===== config.mk =====
export PLATFORM = ihp-sg13g2
export DESIGN_NAME = capi_command_arbiter_flat
export DESIGN_NICKNAME = d
export VERILOG_FILES = /design/src/rtl/capi_command_arbiter_pkg.sv /design/src/rtl/capi_command_arbiter_if.sv /design/src/rtl/capi_tag_pool.sv /design/src/rtl/capi_command_arbiter.sv /design/src/flat_wrapper.sv
export SDC_FILE = /design/constraint.sdc
export NUM_CORES = 1
export LEC_CHECK = 0
export BUFFER_PORTS_ARGS = -buffer_cell sg13g2_buf_2
export CAP_MARGIN = 10
export CORE_ASPECT_RATIO = 1.1
export CORE_MARGIN = 25
export CORE_UTILIZATION = 48
export DETAILED_ROUTE_END_ITERATION = 12
export GPL_TIMING_DRIVEN = 0
export PLACE_DENSITY_LB_ADDON = 0.12
export SLEW_MARGIN = 15
export SYNTH_ARGS = -nofsm -noshare
export SYNTH_HDL_FRONTEND = slang
export SYNTH_HIERARCHICAL = 1
export SYNTH_SLANG_ARGS = --single-unit
export TNS_END_PERCENT = 1

===== constraint.sdc =====
create_clock -name clock -period 7.7 [get_ports clock]
set_input_delay 1.155 -clock clock [delete_from_list [all_inputs] [get_ports clock]]
set_output_delay 1.155 -clock clock [all_outputs]
set_load 0.03 [all_outputs]

===== src/rtl/capi_command_arbiter_pkg.sv =====
// Shared CAPI definitions for the PSL command arbiter: widths, arbiter states,
// command codes and the registered command payload.
package capi_command_arbiter_pkg;

  localparam int unsigned CMD_W    = 13;
  localparam int unsigned TAG_W    = 8;
  localparam int unsigned SIZE_W   = 12;
  localparam int unsigned CREDIT_W = 9;
  localparam int unsigned ADDR_W   = 64;
  localparam int unsigned RESP_W   = 8;
  localparam int unsigned ROOM_W   = 8;

  typedef enum logic {
    INIT = 1'b0,
    RUN  = 1'b1
  } arb_state_t;

  localparam logic [CMD_W-1:0] READ_CL_NA = 13'h0A00;
  localparam logic [CMD_W-1:0] WRITE_NA   = 13'h0D00;

  typedef struct packed {
    logic [CMD_W-1:0]  command;
    logic [ADDR_W-1:0] address;
    logic [TAG_W-1:0]  tag;
    logic [SIZE_W-1:0] size;
  } cmd_t;

endpackage


===== src/rtl/capi_command_arbiter_if.sv =====
// Requester, PSL command, PSL response and completion signals of the arbiter.
// The arbiter uses the master modport; the engines/PSL side uses slave.
interface capi_command_arbiter_if
  import capi_command_arbiter_pkg::*;
#(
  parameter int unsigned NUM_REQ = 2
);

  logic [NUM_REQ-1:0]        req_valid;
  logic [NUM_REQ*CMD_W-1:0]  req_command;
  logic [NUM_REQ*ADDR_W-1:0] req_address;
  logic [NUM_REQ*SIZE_W-1:0] req_size;
  logic [NUM_REQ-1:0]        req_ready;
  logic [TAG_W-1:0]          req_tag;

  logic                      cmd_valid;
  logic [CMD_W-1:0]          cmd_command;
  logic [ADDR_W-1:0]         cmd_address;
  logic [TAG_W-1:0]          cmd_tag;
  logic [SIZE_W-1:0]         cmd_size;
  logic                      cmd_command_parity;
  logic                      cmd_address_parity;
  logic                      cmd_tag_parity;

  logic                      rsp_valid;
  logic [TAG_W-1:0]          rsp_tag;
  logic [RESP_W-1:0]         rsp_response;
  logic [CREDIT_W-1:0]       rsp_credits;

  logic [NUM_REQ-1:0]        done_valid;
  logic [TAG_W-1:0]          done_tag;
  logic [RESP_W-1:0]         done_response;

  modport master (
    input  req_valid, req_command, req_address, req_size,
    output req_ready, req_tag,
    output cmd_valid, cmd_command, cmd_address, cmd_tag, cmd_size,
    output cmd_command_parity, cmd_address_parity, cmd_tag_parity,
    input  rsp_valid, rsp_tag, rsp_response, rsp_credits,
    output done_valid, done_tag, done_response
  );

  modport slave (
    output req_valid, req_command, req_address, req_size,
    input  req_ready, req_tag,
    input  cmd_valid, cmd_command, cmd_address, cmd_tag, cmd_size,
    input  cmd_command_parity, cmd_address_parity, cmd_tag_parity,
    output rsp_valid, rsp_tag, rsp_response, rsp_credits,
    input  done_valid, done_tag, done_response
  );

endinterface


===== src/rtl/capi_tag_pool.sv =====
// Command tag pool: outstanding bitmap, lowest-free allocation, owner table
// and detection of responses that do not match an outstanding tag.
module capi_tag_pool
  import capi_command_arbiter_pkg::*;
#(
  parameter int unsigned NUM_REQ  = 2,
  parameter int unsigned NUM_TAGS = 32,
  localparam int unsigned REQ_W   = (NUM_REQ > 1) ? $clog2(NUM_REQ) : 1
) (
  input  logic             clock,
  input  logic             reset,
  input  logic             alloc,
  input  logic [REQ_W-1:0] alloc_owner,
  output logic             alloc_ok,
  output logic [TAG_W-1:0] alloc_tag,
  input  logic             free_valid,
  input  logic [TAG_W-1:0] free_tag,
  output logic             free_hit,
  output logic [REQ_W-1:0] free_owner,
  output logic             free_error,
  output logic             busy
);

  logic [NUM_TAGS-1:0] outstanding;
  logic [REQ_W-1:0]    owner [NUM_TAGS];
  logic                found_free;
  logic                tag_live;

  // Lowest-index free tag.
  always_comb begin
    found_free = 1'b0;
    alloc_tag  = '0;
    for (int unsigned i = 0; i < NUM_TAGS; i++) begin
      if (!found_free && !outstanding[i]) begin
        found_free = 1'b1;
        alloc_tag  = TAG_W'(i);
      end
    end
  end

  // Out-of-range tags never match, so they fall through to the error path.
  always_comb begin
    tag_live   = 1'b0;
    free_owner = '0;
    for (int unsigned i = 0; i < NUM_TAGS; i++) begin
      if (free_tag == TAG_W'(i)) begin
        tag_live   = outstanding[i];
        free_owner = owner[i];
      end
    end
  end

  assign alloc_ok   = found_free;
  assign free_hit   = free_valid && tag_live;
  assign free_error = free_valid && !tag_live;
  assign busy       = |outstanding;

  always_ff @(posedge clock) begin
    if (reset) begin
      outstanding <= '0;
      for (int unsigned i = 0; i < NUM_TAGS; i++) begin
        owner[i] <= '0;
      end
    end else begin
      for (int unsigned i = 0; i < NUM_TAGS; i++) begin
        if (alloc && alloc_tag == TAG_W'(i)) begin
          outstanding[i] <= 1'b1;
          owner[i]       <= alloc_owner;
        end else if (free_hit && free_tag == TAG_W'(i)) begin
          outstanding[i] <= 1'b0;
        end
      end
    end
  end

endmodule


===== src/rtl/capi_command_arbiter.sv =====
// Shares the PSL command port between NUM_REQ engines: round-robin grant,
// tag allocation, credit accounting and response routing back to tag owners.
module capi_command_arbiter
  import capi_command_arbiter_pkg::*;
#(
  parameter int unsigned NUM_REQ  = 2,
  parameter int unsigned NUM_TAGS = 32
) (
  input  logic                  clock,
  input  logic                  reset,
  input  logic                  enable,
  input  logic [ROOM_W-1:0]     room,
  capi_command_arbiter_if.master bus,
  output logic                  busy,
  output logic                  tag_error
);

  localparam int unsigned REQ_W = (NUM_REQ > 1) ? $clog2(NUM_REQ) : 1;

  arb_state_t          state;
  logic [CREDIT_W-1:0] credits;
  logic [CREDIT_W:0]   credit_ret;
  logic [CREDIT_W:0]   credit_next;
  logic [REQ_W-1:0]    rr_ptr;
  logic [REQ_W-1:0]    rr_idx;
  logic [REQ_W-1:0]    winner;
  logic [REQ_W-1:0]    next_ptr;
  logic                found;
  logic                grant;
  logic                credit_ok;
  cmd_t                cmd_sel;
  cmd_t                cmd_q;
  logic                cmd_valid_q;
  logic [NUM_REQ-1:0]  done_valid_q;
  logic [TAG_W-1:0]    done_tag_q;
  logic [RESP_W-1:0]   done_resp_q;
  logic                alloc_ok;
  logic [TAG_W-1:0]    alloc_tag;
  logic                rsp_hit;
  logic                rsp_err;
  logic [REQ_W-1:0]    rsp_owner;

  // Round-robin search starting at the pointer.
  always_comb begin
    found  = 1'b0;
    winner = '0;
    rr_idx = '0;
    for (int unsigned k = 0; k < NUM_REQ; k++) begin
      rr_idx = REQ_W'((32'(rr_ptr) + k) % NUM_REQ);
      if (!found && bus.req_valid[rr_idx]) begin
        found  = 1'b1;
        winner = rr_idx;
      end
    end
  end

  // Credits are two's complement; a negative count must never grant.
  assign credit_ok = !credits[CREDIT_W-1] && (credits != '0);
  assign grant     = !reset && (state == RUN) && enable && credit_ok && alloc_ok && found;
  assign next_ptr  = REQ_W'((32'(winner) + 1) % NUM_REQ);

  assign bus.req_ready = grant ? (NUM_REQ'(1) << winner) : '0;
  assign bus.req_tag   = alloc_tag;

  always_comb begin
    cmd_sel = '0;
    for (int unsigned i = 0; i < NUM_REQ; i++) begin
      if (winner == REQ_W'(i)) begin
        cmd_sel.command = bus.req_command[i*CMD_W +: CMD_W];
        cmd_sel.address = bus.req_address[i*ADDR_W +: ADDR_W];
        cmd_sel.size    = bus.req_size[i*SIZE_W +: SIZE_W];
      end
    end
    cmd_sel.tag = alloc_tag;
  end

  // Grant and credit return in the same cycle both apply.
  assign credit_ret  = bus.rsp_valid ? {bus.rsp_credits[CREDIT_W-1], bus.rsp_credits} : '0;
  assign credit_next = {credits[CREDIT_W-1], credits} - (CREDIT_W+1)'(grant) + credit_ret;

  capi_tag_pool #(
    .NUM_REQ  (NUM_REQ),
    .NUM_TAGS (NUM_TAGS)
  ) u_tag_pool (
    .clock       (clock),
    .reset       (reset),
    .alloc       (grant),
    .alloc_owner (winner),
    .alloc_ok    (alloc_ok),
    .alloc_tag   (alloc_tag),
    .free_valid  (bus.rsp_valid),
    .free_tag    (bus.rsp_tag),
    .free_hit    (rsp_hit),
    .free_owner  (rsp_owner),
    .free_error  (rsp_err),
    .busy        (busy)
  );

  always_ff @(posedge clock) begin
    if (reset) begin
      state        <= INIT;
      credits      <= '0;
      rr_ptr       <= '0;
      cmd_q        <= '0;
      cmd_valid_q  <= 1'b0;
      done_valid_q <= '0;
      done_tag_q   <= '0;
      done_resp_q  <= '0;
      tag_error    <= 1'b0;
    end else begin
      cmd_valid_q  <= grant;
      done_valid_q <= rsp_hit ? (NUM_REQ'(1) << rsp_owner) : '0;
      if (rsp_hit) begin
        done_tag_q  <= bus.rsp_tag;
        done_resp_q <= bus.rsp_response;
      end
      if (rsp_err) begin
        tag_error <= 1'b1;
      end
      case (state)
        INIT: begin
          if (enable) begin
            credits <= CREDIT_W'(room);
            state   <= RUN;
          end
        end
        RUN: begin
          credits <= credit_next[CREDIT_W-1:0];
          if (grant) begin
            rr_ptr <= next_ptr;
            cmd_q  <= cmd_sel;
          end
        end
        default: state <= INIT;
      endcase
    end
  end

  assign bus.cmd_valid          = cmd_valid_q;
  assign bus.cmd_command        = cmd_q.command;
  assign bus.cmd_address        = cmd_q.address;
  assign bus.cmd_tag            = cmd_q.tag;
  assign bus.cmd_size           = cmd_q.size;
  assign bus.cmd_command_parity = ~^cmd_q.command;
  assign bus.cmd_address_parity = ~^cmd_q.address;
  assign bus.cmd_tag_parity     = ~^cmd_q.tag;
  assign bus.done_valid         = done_valid_q;
  assign bus.done_tag           = done_tag_q;
  assign bus.done_response      = done_resp_q;

endmodule


===== src/flat_wrapper.sv =====
// flat-port wrapper written by rule: the top's interface ports become plain ports
module capi_command_arbiter_flat import capi_command_arbiter_pkg::*;
#(
  parameter int unsigned NUM_REQ  = 2,
  parameter int unsigned NUM_TAGS = 32
)
  (clock, reset, enable, room, busy, tag_error, bus_req_valid, bus_req_command, bus_req_address, bus_req_size, bus_req_ready, bus_req_tag, bus_cmd_valid, bus_cmd_command, bus_cmd_address, bus_cmd_tag, bus_cmd_size, bus_cmd_command_parity, bus_cmd_address_parity, bus_cmd_tag_parity, bus_rsp_valid, bus_rsp_tag, bus_rsp_response, bus_rsp_credits, bus_done_valid, bus_done_tag, bus_done_response);
  capi_command_arbiter_if #(.NUM_REQ(NUM_REQ)) bus_i ();
  input  logic clock;
  input  logic reset;
  input  logic enable;
  input  logic [ROOM_W-1:0] room;
  output logic busy;
  output logic tag_error;
  input wire logic [$bits(bus_i.req_valid)-1:0] bus_req_valid;
  input wire logic [$bits(bus_i.req_command)-1:0] bus_req_command;
  input wire logic [$bits(bus_i.req_address)-1:0] bus_req_address;
  input wire logic [$bits(bus_i.req_size)-1:0] bus_req_size;
  output wire logic [$bits(bus_i.req_ready)-1:0] bus_req_ready;
  output wire logic [$bits(bus_i.req_tag)-1:0] bus_req_tag;
  output wire logic [$bits(bus_i.cmd_valid)-1:0] bus_cmd_valid;
  output wire logic [$bits(bus_i.cmd_command)-1:0] bus_cmd_command;
  output wire logic [$bits(bus_i.cmd_address)-1:0] bus_cmd_address;
  output wire logic [$bits(bus_i.cmd_tag)-1:0] bus_cmd_tag;
  output wire logic [$bits(bus_i.cmd_size)-1:0] bus_cmd_size;
  output wire logic [$bits(bus_i.cmd_command_parity)-1:0] bus_cmd_command_parity;
  output wire logic [$bits(bus_i.cmd_address_parity)-1:0] bus_cmd_address_parity;
  output wire logic [$bits(bus_i.cmd_tag_parity)-1:0] bus_cmd_tag_parity;
  input wire logic [$bits(bus_i.rsp_valid)-1:0] bus_rsp_valid;
  input wire logic [$bits(bus_i.rsp_tag)-1:0] bus_rsp_tag;
  input wire logic [$bits(bus_i.rsp_response)-1:0] bus_rsp_response;
  input wire logic [$bits(bus_i.rsp_credits)-1:0] bus_rsp_credits;
  output wire logic [$bits(bus_i.done_valid)-1:0] bus_done_valid;
  output wire logic [$bits(bus_i.done_tag)-1:0] bus_done_tag;
  output wire logic [$bits(bus_i.done_response)-1:0] bus_done_response;
  assign bus_i.req_valid = bus_req_valid;
  assign bus_i.req_command = bus_req_command;
  assign bus_i.req_address = bus_req_address;
  assign bus_i.req_size = bus_req_size;
  assign bus_req_ready = bus_i.req_ready;
  assign bus_req_tag = bus_i.req_tag;
  assign bus_cmd_valid = bus_i.cmd_valid;
  assign bus_cmd_command = bus_i.cmd_command;
  assign bus_cmd_address = bus_i.cmd_address;
  assign bus_cmd_tag = bus_i.cmd_tag;
  assign bus_cmd_size = bus_i.cmd_size;
  assign bus_cmd_command_parity = bus_i.cmd_command_parity;
  assign bus_cmd_address_parity = bus_i.cmd_address_parity;
  assign bus_cmd_tag_parity = bus_i.cmd_tag_parity;
  assign bus_i.rsp_valid = bus_rsp_valid;
  assign bus_i.rsp_tag = bus_rsp_tag;
  assign bus_i.rsp_response = bus_rsp_response;
  assign bus_i.rsp_credits = bus_rsp_credits;
  assign bus_done_valid = bus_i.done_valid;
  assign bus_done_tag = bus_i.done_tag;
  assign bus_done_response = bus_i.done_response;
  capi_command_arbiter #(.NUM_REQ(NUM_REQ), .NUM_TAGS(NUM_TAGS)) u_core (.clock(clock), .reset(reset), .enable(enable), .room(room), .bus(bus_i), .busy(busy), .tag_error(tag_error));
endmodule

==> results.txt, run 1 <==
----------------------------------------------------
[Timing]
  Final count of pins violating max slew ... 0
  Pins over their fanout limit ... 1
  Rel. slew slack ... approximately three quarters
  Final period util ... roughly three fifths
  Unrepaired setup endpoints after global routing ... no
  Post-route minimum period ... 4.56 ns
  Hold violation count in the final report ... 0
  Setup violations, final ... 0
  Max Clock Skew ... slightly above 0.008 ns
  Achievable Freq ... ~220 MHz
  Least-Margin Pin Slew ... between 0.6 and 0.7 ns
  Final setup TNS ... 0 ns

[Detailed routing]
  Initial DRC Count ... between 800 and 900
  Total Wirelength ... around 66000 microns
  First-pass DRT Iterations ... 5
  DR vias ... roughly 13000
  Antenna-violating nets left ... 0
  Average wire per standard cell ... slightly above 30 microns
  DRC Markers ... 0
  Routed vias/inst ... about 6

[Setup path]
  Reg2Reg Launch Point ... u_core/u_tag_pool/outstanding[16]
  Chain of cells forming the critical path ... buf_2, buf_1, nand4_1, or2_1, nor3_1, nand2_1, nor3_1, nand3_1, nand4_1, or2_1, buf_1, buf_1, buf_1, buf_1, buf_1, nor2_1, buf_2
  Critical path data required time ... ~6.6 ns
  Crit path kind ... reg2out
  Critical register-to-register path endpoint ... u_core/u_tag_pool/owner[0][1]
  Worst r2r path cells ... 26
  Maximum fanout count along the critical path ... 8
  Critical path's top delay family ... simple AND/OR/NAND/NOR gates
  Worst path slowest cell ... nor3_1
  CP arrival ... ~3.4 ns
  Crit path top cell by count ... buf_1
  Category of the worst setup path capture point ... primary output
  Worst Path Buf+Inv ... 8
  Delay of the slowest critical-path stage ... between 0.2 and 0.3 ns
  Critical Path Source Type ... register
  Reg2Reg Setup Slack ... around 3.5 ns

[Hold path]
  Path class of the lowest-slack min-delay path ... reg2reg
  Endpoint with the worst hold slack ... u_core/u_tag_pool/owner[1][13]
  Min-Delay Startpoint ... u_core/u_tag_pool/owner[1][13]
  Cell depth of the worst min-delay path ... 2

[Power and ir drop]
  Static leakage ... between 1 and 1.5 uW
  Peak supply drop ... around 3.1 mV
  Total power after layout ... roughly 2800 uW
  PD cells ... approximately 95 nW/um^2

[Run status]
  Violated checks ... fanout limit
  Result of the run ... complete, but fails checks

[Global route]
  Initial antenna violation count ... 0
  Via count of the first global-routing pass ... roughly 13000
  GRT Overall Usage ... a little under an eighth
  Residual overflow from global routing ... 0
  Largest net degree at the start of global routing ... 17
  Wire length of the first global-routing pass ... 95500 microns

[Final layout]
  Final #Nets ... ~2400
  Synth-to-Final Area Change ... 29.3%
  Fin area ... between 20000 and 30000 sq um
  Flip-flop and latch area ... around 9400 sq um
  Antenna diode count ... 0
  Share of the core filled with cells ... 63.5%
  Share of final-layout standard cells stronger than drive strength 1 ... 20.8%
  Area of the multi-input gates ... 11600 sq um
  # fillers ... 2448

[Clock network]
  Clock buffer depth ... 3
  Number of buffers added to fix hold violations after cts ... 0
  Post-cts gate resize count ... 0
  Total clock buffers created by CTS ... roughly 50
  H-Tree Level Count ... 5
  Post-CTS repair timing setup buffer count ... 0
  Insertion delay of the later-clocked pin in the worst-skew pair ... between 0.3 and 0.4 ns
  Cell at the root of the clock tree ... buf_8
  Clock sink count ... about 190
  Clock slew at reported path FFs ... around 0.030 ns
  Clock tree from TritonCTS ... built

[Place]
  Number of buffers added on ports ... between 300 and 400
  Placed cell areas ... ~28000 sq um
  Post-DP HPWL ... between 50000 and 60000 microns
  RD Place Congestion ... around 0.64

[Floorplan]
  Die width ... about 260 microns
  Tap cell instance count ... 0
  Number of top-level pins ... about 350
  Row cnt ... 59
  Total core area ... between 40000 and 50000 sq um
  Initial core utilization ... between 40% and 50%
  Die Ht ... 277 microns
  Die footprint ... between 70000 and 80000 sq um

[Logic synthesis]
  Post-synthesis area per instance ... about 15 sq um
  Yosys warnings ... 5
  Synthesized cell area ... 22600 sq um
  Cells after synthesis ... between 1000 and 1500
  Yosys cell types ... 40
  Synthesis-stage register bit count ... roughly 190
  Sequential share of the synthesized area ... 41.7%

[Job]
  Max-capacitance violation count ... 0

----------------------------------------------------
[cell usage after synthesis (all sizes together)]
cell type / count / area share (%)
inv: 51 / 1.2
and2: 32 / 1.3
dfrbpq: 192 / 42
a21o: 8 / 0.45
nor3: 116 / 4.8
nor4: 21 / 1.3
nand2b: 21 / 0.84
nand4: 39 / 1.9
a221oi: 40 / 2.6
nand2: 112 / 3.6
xor2: 13 / 0.84
or3: 3 / 0.17
and3: 10 / 0.56
or2: 14 / 0.57
and4: 4 / 0.26
o21ai: 81 / 3.3
tielo: 1 / 0.032
xnor2: 82 / 5.3
tiehi: 2 / 0.064
nor2b: 18 / 0.76
mux2: 110 / 8.9
a22oi: 21 / 1.0
nand3b: 13 / 0.73
or4: 4 / 0.26
buf: 136 / 5.5
nor2: 219 / 7.0
nand3: 39 / 1.6
a21oi: 87 / 3.5
[cell usage in the layout, fill, tap and decap left out, drive strengths merged]
cell type and instances:
a21o 8, a21oi 87, a221oi 40, a22oi 21, and2 32, and3 10
and4 4, buf 613, dfrbpq 192, inv 51, mux2 110, nand2 112
nand2b 21, nand3 39, nand3b 13, nand4 39, nor2 219, nor2b 18
nor3 116, nor4 21, o21ai 81, or2 14, or3 3, or4 4
tiehi 192, tielo 3, xnor2 82, xor2 13
[layer usage]
layer   part of all wire, %  vias up  track usage [%]  wire length (microns)
Metal1                    -     6444                -                      -
Metal2                   47     5959             27.3                  30900
Metal3                   48      501             19.7                  31500
Metal4                  5.4       34            0.942                   3590
Metal5                 0.31        -           0.0439                    204
[metrics by stage]
step	setup slack, ns	std cells	hold slack, ns
6_report	3.14	2158	0.306
5_1_grt	2.80	2158	0.322
4_1_cts	3.11	2158	0.307
3_5_place_dp	3.32	2109	0.297
3_3_place_gp	3.74	2018	0.293
2_1_floorplan	4.34	1681	0.280
[tightest hold or removal path, stage by stage, from the launching register on]
cell,delay (ns)
dfrbpq_1,0.18
o21ai_1,0.04
a21oi_1,0.05
[power by group]
part	total, uW	internal (uW)	switching [uW]
logic	420	177	242
clock network	940	617	322
registers	1410	1390	17.4
[flip-flops by register name, summed over array words and instances (netlist names)]
signal / flops
u_core/u_tag_pool/owner: 32
u_core/tag_error: 1
u_core/bus.cmd_tag: 8
u_core/bus.cmd_valid: 1
u_core/bus.cmd_address: 64
u_core/bus.cmd_size: 12
u_core/bus.done_tag: 8
u_core/state: 1
u_core/bus.done_valid: 2
u_core/u_tag_pool/outstanding: 32
u_core/bus.done_response: 8
u_core/bus.cmd_command: 13
u_core/rr_ptr: 1
u_core/credits: 9
[final cells by class]
type | count | share of cell area [%]
Multi-Input combinational cell | 1107 | 39.8
Sequential cell | 192 | 32.2
Timing Repair Buffer | 428 | 12.7
Clock buffer | 49 | 5.15
Tie cell | 195 | 4.85
Buffer | 136 | 4.25
Inverter | 51 | 0.958
[kinds of logic (layout without fill, tap and decap cells)]
group	count (synthesis)	count (layout)	synth area share, %
other	3	195	0.0965
xor gates and xnor gates	95	95	6.11
DFF	192	192	41.7
muxes	110	110	8.85
and+or+nand+nor	665	665	25.7
buffers and inverters	187	664	6.73
AOI/OAI and AO/OA	237	237	10.8
[worst max-delay path by stage]
| stage | startpoint | to | slack [ns] | cells past startpoint |
|---|---|---|---|---|
| after floorplan | reset | bus_req_ready[1] | 4.34 | 8 |
| after global placement | reset | u_core/u_tag_pool/owner[1][12] | 3.74 | 17 |
| after detailed placement | reset | u_core/u_tag_pool/owner[0][1] | 3.32 | 20 |
| after CTS | u_core/u_tag_pool/outstanding[16] | bus_req_ready[0] | 3.11 | 17 |
| after global routing | u_core/u_tag_pool/outstanding[16] | bus_req_ready[0] | 2.80 | 17 |
| final | u_core/u_tag_pool/outstanding[16] | bus_req_ready[0] | 3.14 | 17 |
Note: power is estimated with default switching activity, not from simulation.
==> inputs of run 2 (changes only) <==
Settings changed: ABC_AREA set to 1.
Clock period 7.7 ns to 4.25 ns, I/O delays scaled along.
==> run 2 against run 1 <==
Net effect:
- the run still ends with fanout limit unresolved
- global-route usage rose by 0.65 points
- setup slack got worse by 3.1 ns
- flip-flop and latch count did not move
- cell count fell by 7.2%
- synthesized cell count fell by 12%
==> results.txt, run 2 <==
----------------------------------------------------
[Timing]
  Pins over their fanout limit ... 1 (unchanged)
  Hold violation count in the final report ... 0 (unchanged)
  Final setup TNS ... 0 ns (unchanged)
  Rel. slew slack ... 88.9% (was 73.8%)
  Worst Slack Setup Final ... 0.0619 ns (was 3.14 ns)
  Least-Margin Pin Slew ... 0.279 ns (was 0.656 ns)
  Post-route minimum period ... about 4.2 ns
  Achievable Freq ... roughly 240 MHz
  Setup violations, final ... 0 (unchanged)
  Max Clock Skew ... 0.00884 ns (was 0.00826 ns)
  Final count of pins violating max slew ... 0 (unchanged)
  Final period util ... a little over nine tenths

[Logic synthesis]
  Dominant cell type by area after synthesis ... dfrbpq_1 (unchanged)
  Yosys cell types ... 36 (was 40)
  Yosys warnings ... 5 (unchanged)
  Synth top cells by count ... dfrbpq_1, nand2_1, a21oi_1 (was nor2_1, dfrbpq_1, nor3_1)
  Synthesized cell area ... 19700 sq um (was 22600 sq um)
  Post-synthesis area per instance ... 15.1 sq um (was 15.2 sq um)
  Primary flip-flop cell chosen by synthesis mapping ... dfrbpq_1 (unchanged)
  Count leader, synth ... dfrbpq_1 (was nor2_1)
  Sequential share of the synthesized area ... 47.7% (was 41.7%)
  Synthesis-stage register bit count ... 192 (unchanged)
  Area share of the largest cell type after synthesis ... 47.7% (was 41.7%)
  Cells after synthesis ... 1310 (was 1489)
  Dominant cells by area after synthesis ... dfrbpq_1, nand2_1, a21oi_1, xnor2_1, nor2_1 (was dfrbpq_1, mux2_1, nor2_1, xnor2_1, nor3_1)

[Floorplan]
  Initial core utilization ... 49.3% (was 49.1%)
  Number of top-level pins ... 348 (unchanged)
  Tap cell instance count ... 0 (unchanged)
  Die Ht ... 263 microns (was 277 microns)
  Die width ... 243 microns (was 257 microns)
  Row cnt ... 55 (was 59)
  Total core area ... 40000 sq um (was 45900 sq um)
  Die footprint ... 63900 sq um (was 71200 sq um)

[Final layout]
  Most common cell after layout, fill and taps aside ... buf_2 (unchanged)
  Most frequent cells in the layout ... buf_2, tiehi, dfrbpq_1 (was buf_2, nor2_1, dfrbpq_1, tiehi, buf_1)
  Share of final-layout standard cells stronger than drive strength 1 ... 22.2% (was 20.8%)
  Final #Nets ... 2221 (was 2377)
  Max FFs per register ... 64 (unchanged)
  Synth-to-Final Area Change ... 35.3% (was 29.3%)
  Antenna diode count ... 0 (unchanged)

[Global route]
  Initial antenna violation count ... 0 (unchanged)
  GRT Overall Usage ... 12.5% (was 11.8%)
  Residual overflow from global routing ... 0 (unchanged)
  Largest net degree at the start of global routing ... 17 (unchanged)
  Via count of the first global-routing pass ... 11700 (was 12700)
  Wire length of the first global-routing pass ... 88600 microns (was 95500 microns)

[Detailed routing]
  Amount of wire on Metal4 after detailed routing ... 5400 microns (was 3590 microns)
  Routed vias/inst ... 6.01 (was 6.00)
  DRC Markers ... 0 (unchanged)
  Antenna-violating nets left ... 0 (unchanged)
  Post-route Metal2 wirelength ... 30500 microns (was 30900 microns)
  Initial DRC Count ... 1115 (was 814)
  DR vias ... 12000 (was 12900)
  First-pass DRT Iterations ... 5 (unchanged)
  Metal3 wire len ... 26900 microns (was 31500 microns)
  Average wire per standard cell ... 31.4 microns (was 30.7 microns)
  Total Wirelength ... 62900 microns (was 66200 microns)

[Run status]
  Violated checks ... fanout limit (unchanged)
  Result of the run ... complete, but fails checks (unchanged)

[Setup path]
  Crit path kind ... reg2out (unchanged)
  Critical path data required time ... 3.61 ns (was 6.55 ns)
  Critical Path Source Type ... register (unchanged)
  Crit path top cell by count ... buf_1 (unchanged)
  Worst path slowest cell ... dfrbpq_2 (was nor3_1)
  Reg2Reg Setup Slack ... 0.14 ns (was 3.47 ns)
  Maximum fanout count along the critical path ... 6 (was 8)
  CP arrival ... 3.55 ns (was 3.41 ns)
  Delay of the slowest critical-path stage ... 0.23 ns (was 0.26 ns)
  Category of the worst setup path capture point ... primary output (unchanged)

[Clock network]
  Clock buffer depth ... 3 (unchanged)
  Clock sink count ... 192 (unchanged)
  Total clock buffers created by CTS ... 49 (unchanged)
  Clock tree from TritonCTS ... built (unchanged)
  Insertion delay of the later-clocked pin in the worst-skew pair ... 0.37 ns (about the same)
  Clock slew at reported path FFs ... 0.03 ns (about the same)
  H-Tree Level Count ... 5 (unchanged)
  Cell at the root of the clock tree ... buf_8 (unchanged)
  Number of buffers added to fix hold violations after cts ... 0 (unchanged)

[Power and ir drop]
  Peak supply drop ... 11.1 mV (was 3.14 mV)
  PD cells ... 175 nW/um^2 (was 94.9 nW/um^2)
  Static leakage ... 0.977 uW (was 1.20 uW)

[Place]
  Post-DP HPWL ... 52300 microns (was 55100 microns)
  RD Place Congestion ... 0.656 (was 0.644)
  Number of buffers added on ports ... 342 (was 337)
  Dpl ws ... -0.306 ns (was 3.32 ns)

[Job]
  Max-capacitance violation count ... 0 (unchanged)

[Hold path]
  Path class of the lowest-slack min-delay path ... reg2reg (unchanged)

----------------------------------------------------
[run 2: cell count changes after synthesis, moves of 30 or more]
cell and change:
a21o_1 +30, a21oi_1 +39, a22oi_1 +45, inv_1 +50
mux2_1 -109, nand2_1 +54, nand3_1 +30, nor2_1 -98
nor3_1 -89
[run 2: path summary, 6_finish.rpt]
kind,end,depth (start not counted),from
setup reg to reg,u_core/u_tag_pool/owner[1][14],32,u_core/u_tag_pool/outstanding[0]
hold / removal,u_core/u_tag_pool/owner[0][11],2,u_core/u_tag_pool/owner[0][11]
setup / recovery,bus_req_tag[1],30,u_core/u_tag_pool/outstanding[0]
hold reg to reg,u_core/u_tag_pool/owner[0][11],2,u_core/u_tag_pool/owner[0][11]
[run 2: power by group]
part           internal (uW)  switching [uW]
Combinational            188             278
Clock                   1120             567
Sequential              2500            20.6
Total                   3800             865
[run 2: area by class of cell]
class	count	area, sq um
tie	195	1420
multi-input combinational	932	9150
clock buffer	49	1500
inverter	103	572
sequential	192	9410
timing repair buffer	453	4030
fill	2102	13300
buffer	78	608
[run 2: stage by stage]
stage               area, sq um  hold slack, ns  util, %  std cells  total power [uW]
CTS                       26500           0.303     66.2       1987              4670
global placement          24200           0.287     60.5       1844              2970
floorplan                 21100           0.274        -       1502              2800
finish                    26700           0.298     66.7       2002              4670
detailed placement        24700           0.293     61.8       1915              2990
global route              26700           0.323     66.7       2002              4810
[run 2: logic make-up after synthesis]
logic type	synth area share, %
flip-flops	47.7
AND/OR/NAND/NOR	21.2
buffers and inverters	5.96
other	0.110
XOR/XNOR	6.92
AO/OA/AOI/OAI	18.2
[run 2: layer usage]
| layer | part of all wire, % | vias up | track usage, % |
|---|---|---|---|
| Metal3 | 43 | 640 | 18.9 |
| Metal1 | - | 5846 | - |
| Metal5 | 0.19 | - | 0 |
| Metal2 | 48 | 5532 | 31.0 |
| Metal4 | 8.6 | 15 | 1.26 |
[run 2: timing repair]
item | in CTS | in global routing
pin swaps | 7 | 13
gates resized for setup | 14 | 20
endpoints found under the setup margin | 54 | 73
setup buffers | 23 | 21
[run 2: critical path, delay by kind of cell (launching register included)]
family	cells	cell delay, ns
simple gates	13	1.63
buf+inv	17	1.34
flops	1	0.23
==> inputs of run 3 (changes only) <==
Settings changed: CORE_ASPECT_RATIO 1.1 to 0.75, PLACE_DENSITY set to 0.77, PLACE_DENSITY_LB_ADDON 0.12 to unset.
==> run 3 against run 2 <==
Net effect:
- the flow still finishes with violations (fanout limit)
- routed wire length grew 2.2%
- clock skew grew 0.0028 ns
- register-to-register slack gained 0.09 ns
- global-route usage grew 0.22 points
- cell area grew 0.68%
- combinational power grew 2%
- cell count grew 0.60%
==> results.txt, run 3 (same netlist as run 2, synthesis figures left out) <==
----------------------------------------------------
[Final layout]
  Share of final-layout standard cells stronger than drive strength 1 ... 22.8% (was 22.2%)
  # fillers ... 2071 (was 2102)
  Area of the multi-input gates ... 9190 sq um (was 9150 sq um)
  Synth-to-Final Area Change ... 36.2% (was 35.3%)
  Most common cell after layout, fill and taps aside ... buf_2 (unchanged)
  Flip-flop and latch area ... 9410 sq um (about the same)
  Max FFs per register ... 64 (unchanged)
  Share of the core filled with cells ... 66.3% (was 66.7%)
  Final non-filler cell total ... 2014 (was 2002)
  Antenna diode count ... 0 (unchanged)
  Most frequent cells in the layout ... buf_2, tiehi, dfrbpq_1 (unchanged)
  Final #Nets ... 2233 (was 2221)

[Setup path]
  Delay of the slowest critical-path stage ... 0.20 ns (was 0.23 ns)
  Category of the worst setup path capture point ... primary output (unchanged)
  Critical Path Source Type ... register (unchanged)
  Crit path kind ... reg2out (unchanged)
  Critical register-to-register path endpoint ... u_core/u_tag_pool/owner[0][4] (was u_core/u_tag_pool/owner[1][14])
  Critical path data required time ... 3.61 ns (about the same)
  Reg2Reg Setup Slack ... 0.23 ns (was 0.14 ns)
  WP depth ... 38 (was 30)
  Launching element of the worst setup path ... u_core/u_tag_pool/outstanding[1] (was u_core/u_tag_pool/outstanding[0])
  CP arrival ... 3.48 ns (was 3.55 ns)
  Worst path slowest cell ... dfrbpq_2 (unchanged)
  Worst setup path end ... bus_req_tag[0] (was bus_req_tag[1])
  Crit path top cell by count ... buf_1 (unchanged)
  Reg2Reg Launch Point ... u_core/u_tag_pool/outstanding[1] (was u_core/u_tag_pool/outstanding[0])
  Worst Path Buf+Inv ... 26 (was 17)
  Worst r2r path cells ... 32 (unchanged)
  Critical path's top delay family ... buffers and inverters (was simple AND/OR/NAND/NOR gates)
  Maximum fanout count along the critical path ... 4 (was 6)

[Detailed routing]
  Routed vias/inst ... 6.08 (was 6.01)
  DRC Markers ... 0 (unchanged)
  Metal3 wire len ... 29300 microns (was 26900 microns)
  Total Wirelength ... 64300 microns (was 62900 microns)
  Initial DRC Count ... 995 (was 1115)
  Post-route Metal2 wirelength ... 29900 microns (was 30500 microns)
  Amount of wire on Metal4 after detailed routing ... 4590 microns (was 5400 microns)
  First-pass DRT Iterations ... 5 (unchanged)
  Antenna-violating nets left ... 0 (unchanged)
  Average wire per standard cell ... 31.9 microns (was 31.4 microns)
  Highest metal layer with signal wires ... Metal5 (unchanged)
  DR vias ... 12200 (was 12000)

[Clock network]
  H-Tree Level Count ... 5 (unchanged)
  Clock buffer depth ... 3 (unchanged)
  Insertion delay of the later-clocked pin in the worst-skew pair ... 0.38 ns (was 0.37 ns)
  Cell at the root of the clock tree ... buf_8 (unchanged)
  Total clock buffers created by CTS ... 49 (unchanged)
  Clock slew at reported path FFs ... 0.03 ns (about the same)
  Number of buffers added to fix hold violations after cts ... 0 (unchanged)
  Clock sink count ... 192 (unchanged)
  Clock tree from TritonCTS ... built (unchanged)

[Floorplan]
  Number of top-level pins ... 348 (unchanged)
  Die width ... 284 microns (was 243 microns)
  Die footprint ... 64100 sq um (was 63900 sq um)
  Tap cell instance count ... 0 (unchanged)
  Total core area ... 40600 sq um (was 40000 sq um)
  Row cnt ... 46 (was 55)
  Die Ht ... 226 microns (was 263 microns)
  Initial core utilization ... 48.6% (was 49.3%)

[Power and ir drop]
  Peak supply drop ... 3.71 mV (was 11.1 mV)
  Internal power of the cells ... 3800 uW (about the same)
  Comb pwr share ... 10.1% (was 10.0%)
  Share of power burned in the clock network ... 36.2% (was 36.1%)
  PD cells ... 174 nW/um^2 (was 175 nW/um^2)
  Switching share of total power ... 18.9% (was 18.5%)
  Static leakage ... 1.01 uW (was 0.977 uW)
  Net switching power figure ... 885 uW (was 865 uW)
  Portion of total power attributed to sequential cells ... 53.7% (was 53.9%)

[Global route]
  Via count of the first global-routing pass ... 12000 (was 11700)
  Initial antenna violation count ... 0 (unchanged)
  Wire length of the first global-routing pass ... 91900 microns (was 88600 microns)
  GRT Overall Usage ... 12.7% (was 12.5%)
  Largest net degree at the start of global routing ... 17 (unchanged)
  Residual overflow from global routing ... 0 (unchanged)

[Hold path]
  Path class of the lowest-slack min-delay path ... reg2reg (unchanged)

[Run status]
  Violated checks ... fanout limit (unchanged)
  Result of the run ... complete, but fails checks (unchanged)

[Timing]
  Rel. slew slack ... 87.5% (was 88.9%)
  Least-Margin Pin Slew ... 0.313 ns (was 0.279 ns)
  Post-route minimum period ... 4.11 ns (was 4.19 ns)
  Hold violation count in the final report ... 0 (unchanged)
  Achievable Freq ... 243 MHz (was 239 MHz)
  Final count of pins violating max slew ... 0 (unchanged)
  Unrepaired setup endpoints after global routing ... yes
  Setup violations, final ... 0 (unchanged)
  Final setup TNS ... 0 ns (unchanged)
  Max Clock Skew ... 0.0116 ns (was 0.00884 ns)
  Final period util ... 96.8% (was 98.5%)
  Pins over their fanout limit ... 1 (unchanged)

[Place]
  Post-placement cell count ... 1915 (unchanged)
  Post-DP HPWL ... 52900 microns (was 52300 microns)
  RD Place Congestion ... 0.636 (was 0.656)
  Number of buffers added on ports ... 342 (unchanged)

[Job]
  Max-capacitance violation count ... 0 (unchanged)

----------------------------------------------------
==> run 3: cell types whose count changed in the layout (fill, tap and decap cells not counted), sizes merged <==
cell  previous run  this run
buf            580       592
==> run 3: repair_timing <==
item                                    4_1_cts  5_1_grt
endpoints found under the setup margin       65       59
pin swaps                                    10       18
gates resized for setup                      23       30
setup buffers                                46       15
==> run 3: worst min-delay path by stage <==
stage / from / end / slack [ns] / cells past startpoint
floorplan: u_core/u_tag_pool/owner[1][10] / u_core/u_tag_pool/owner[1][10] / 0.27 / 2
global placement: u_core/u_tag_pool/owner[1][10] / u_core/u_tag_pool/owner[1][10] / 0.29 / 2
detailed placement: u_core/u_tag_pool/owner[1][10] / u_core/u_tag_pool/owner[1][10] / 0.29 / 2
CTS: u_core/u_tag_pool/owner[1][10] / u_core/u_tag_pool/owner[1][10] / 0.30 / 2
global route: u_core/u_tag_pool/owner[1][10] / u_core/u_tag_pool/owner[1][10] / 0.31 / 2
finish: u_core/u_tag_pool/owner[1][7] / u_core/u_tag_pool/owner[1][7] / 0.30 / 2
==> run 3: worst register-to-register path: cells and delay by family (launching register included) <==
kind | cells | stage delay (ns)
AO/OA/AOI/OAI | 1 | 0.06
buffers and inverters | 10 | 1.32
flip-flops | 1 | 0.20
AND/OR/NAND/NOR | 21 | 2.30
==> run 3: power by group through the flow <==
stage	registers, uW	clock network (uW)	logic [uW]
after floorplan	2560	0	245
after global placement	2540	0	435
after detailed placement	2540	0	457
after CTS	2520	1700	461
after global routing	2520	1770	508
final	2520	1700	473
==> run 3: cell type report <==
cell class / count / share of cell area (%)
Buffer: 77 / 2.30
Clock buffer: 49 / 5.60
Inverter: 103 / 2.15
Multi-Input combinational cell: 932 / 34.2
Sequential cell: 192 / 35.0
Tie cell: 195 / 5.27
Timing Repair Buffer: 466 / 15.5
==> run 3: per-layer routing <==
metal / track usage (%) / up-vias
Metal4: 0.828 / 67
Metal2: 29.3 / 5619
Metal1: - / 5846
Metal3: 21.4 / 712
Metal5: 0.0696 / -
==> run 3: metrics by stage <==
stage | hold WS [ns] | area [sq um] | setup WS [ns] | total power (uW)
final | 0.299 | 26900 | 0.135 | 4690
after global routing | 0.313 | 26900 | -0.0663 | 4800
after CTS | 0.301 | 26700 | -0.0221 | 4680
after detailed placement | 0.291 | 24700 | -0.360 | 3000
after global placement | 0.287 | 24200 | -0.180 | 2970
after floorplan | 0.274 | 21100 | 0.883 | 2800
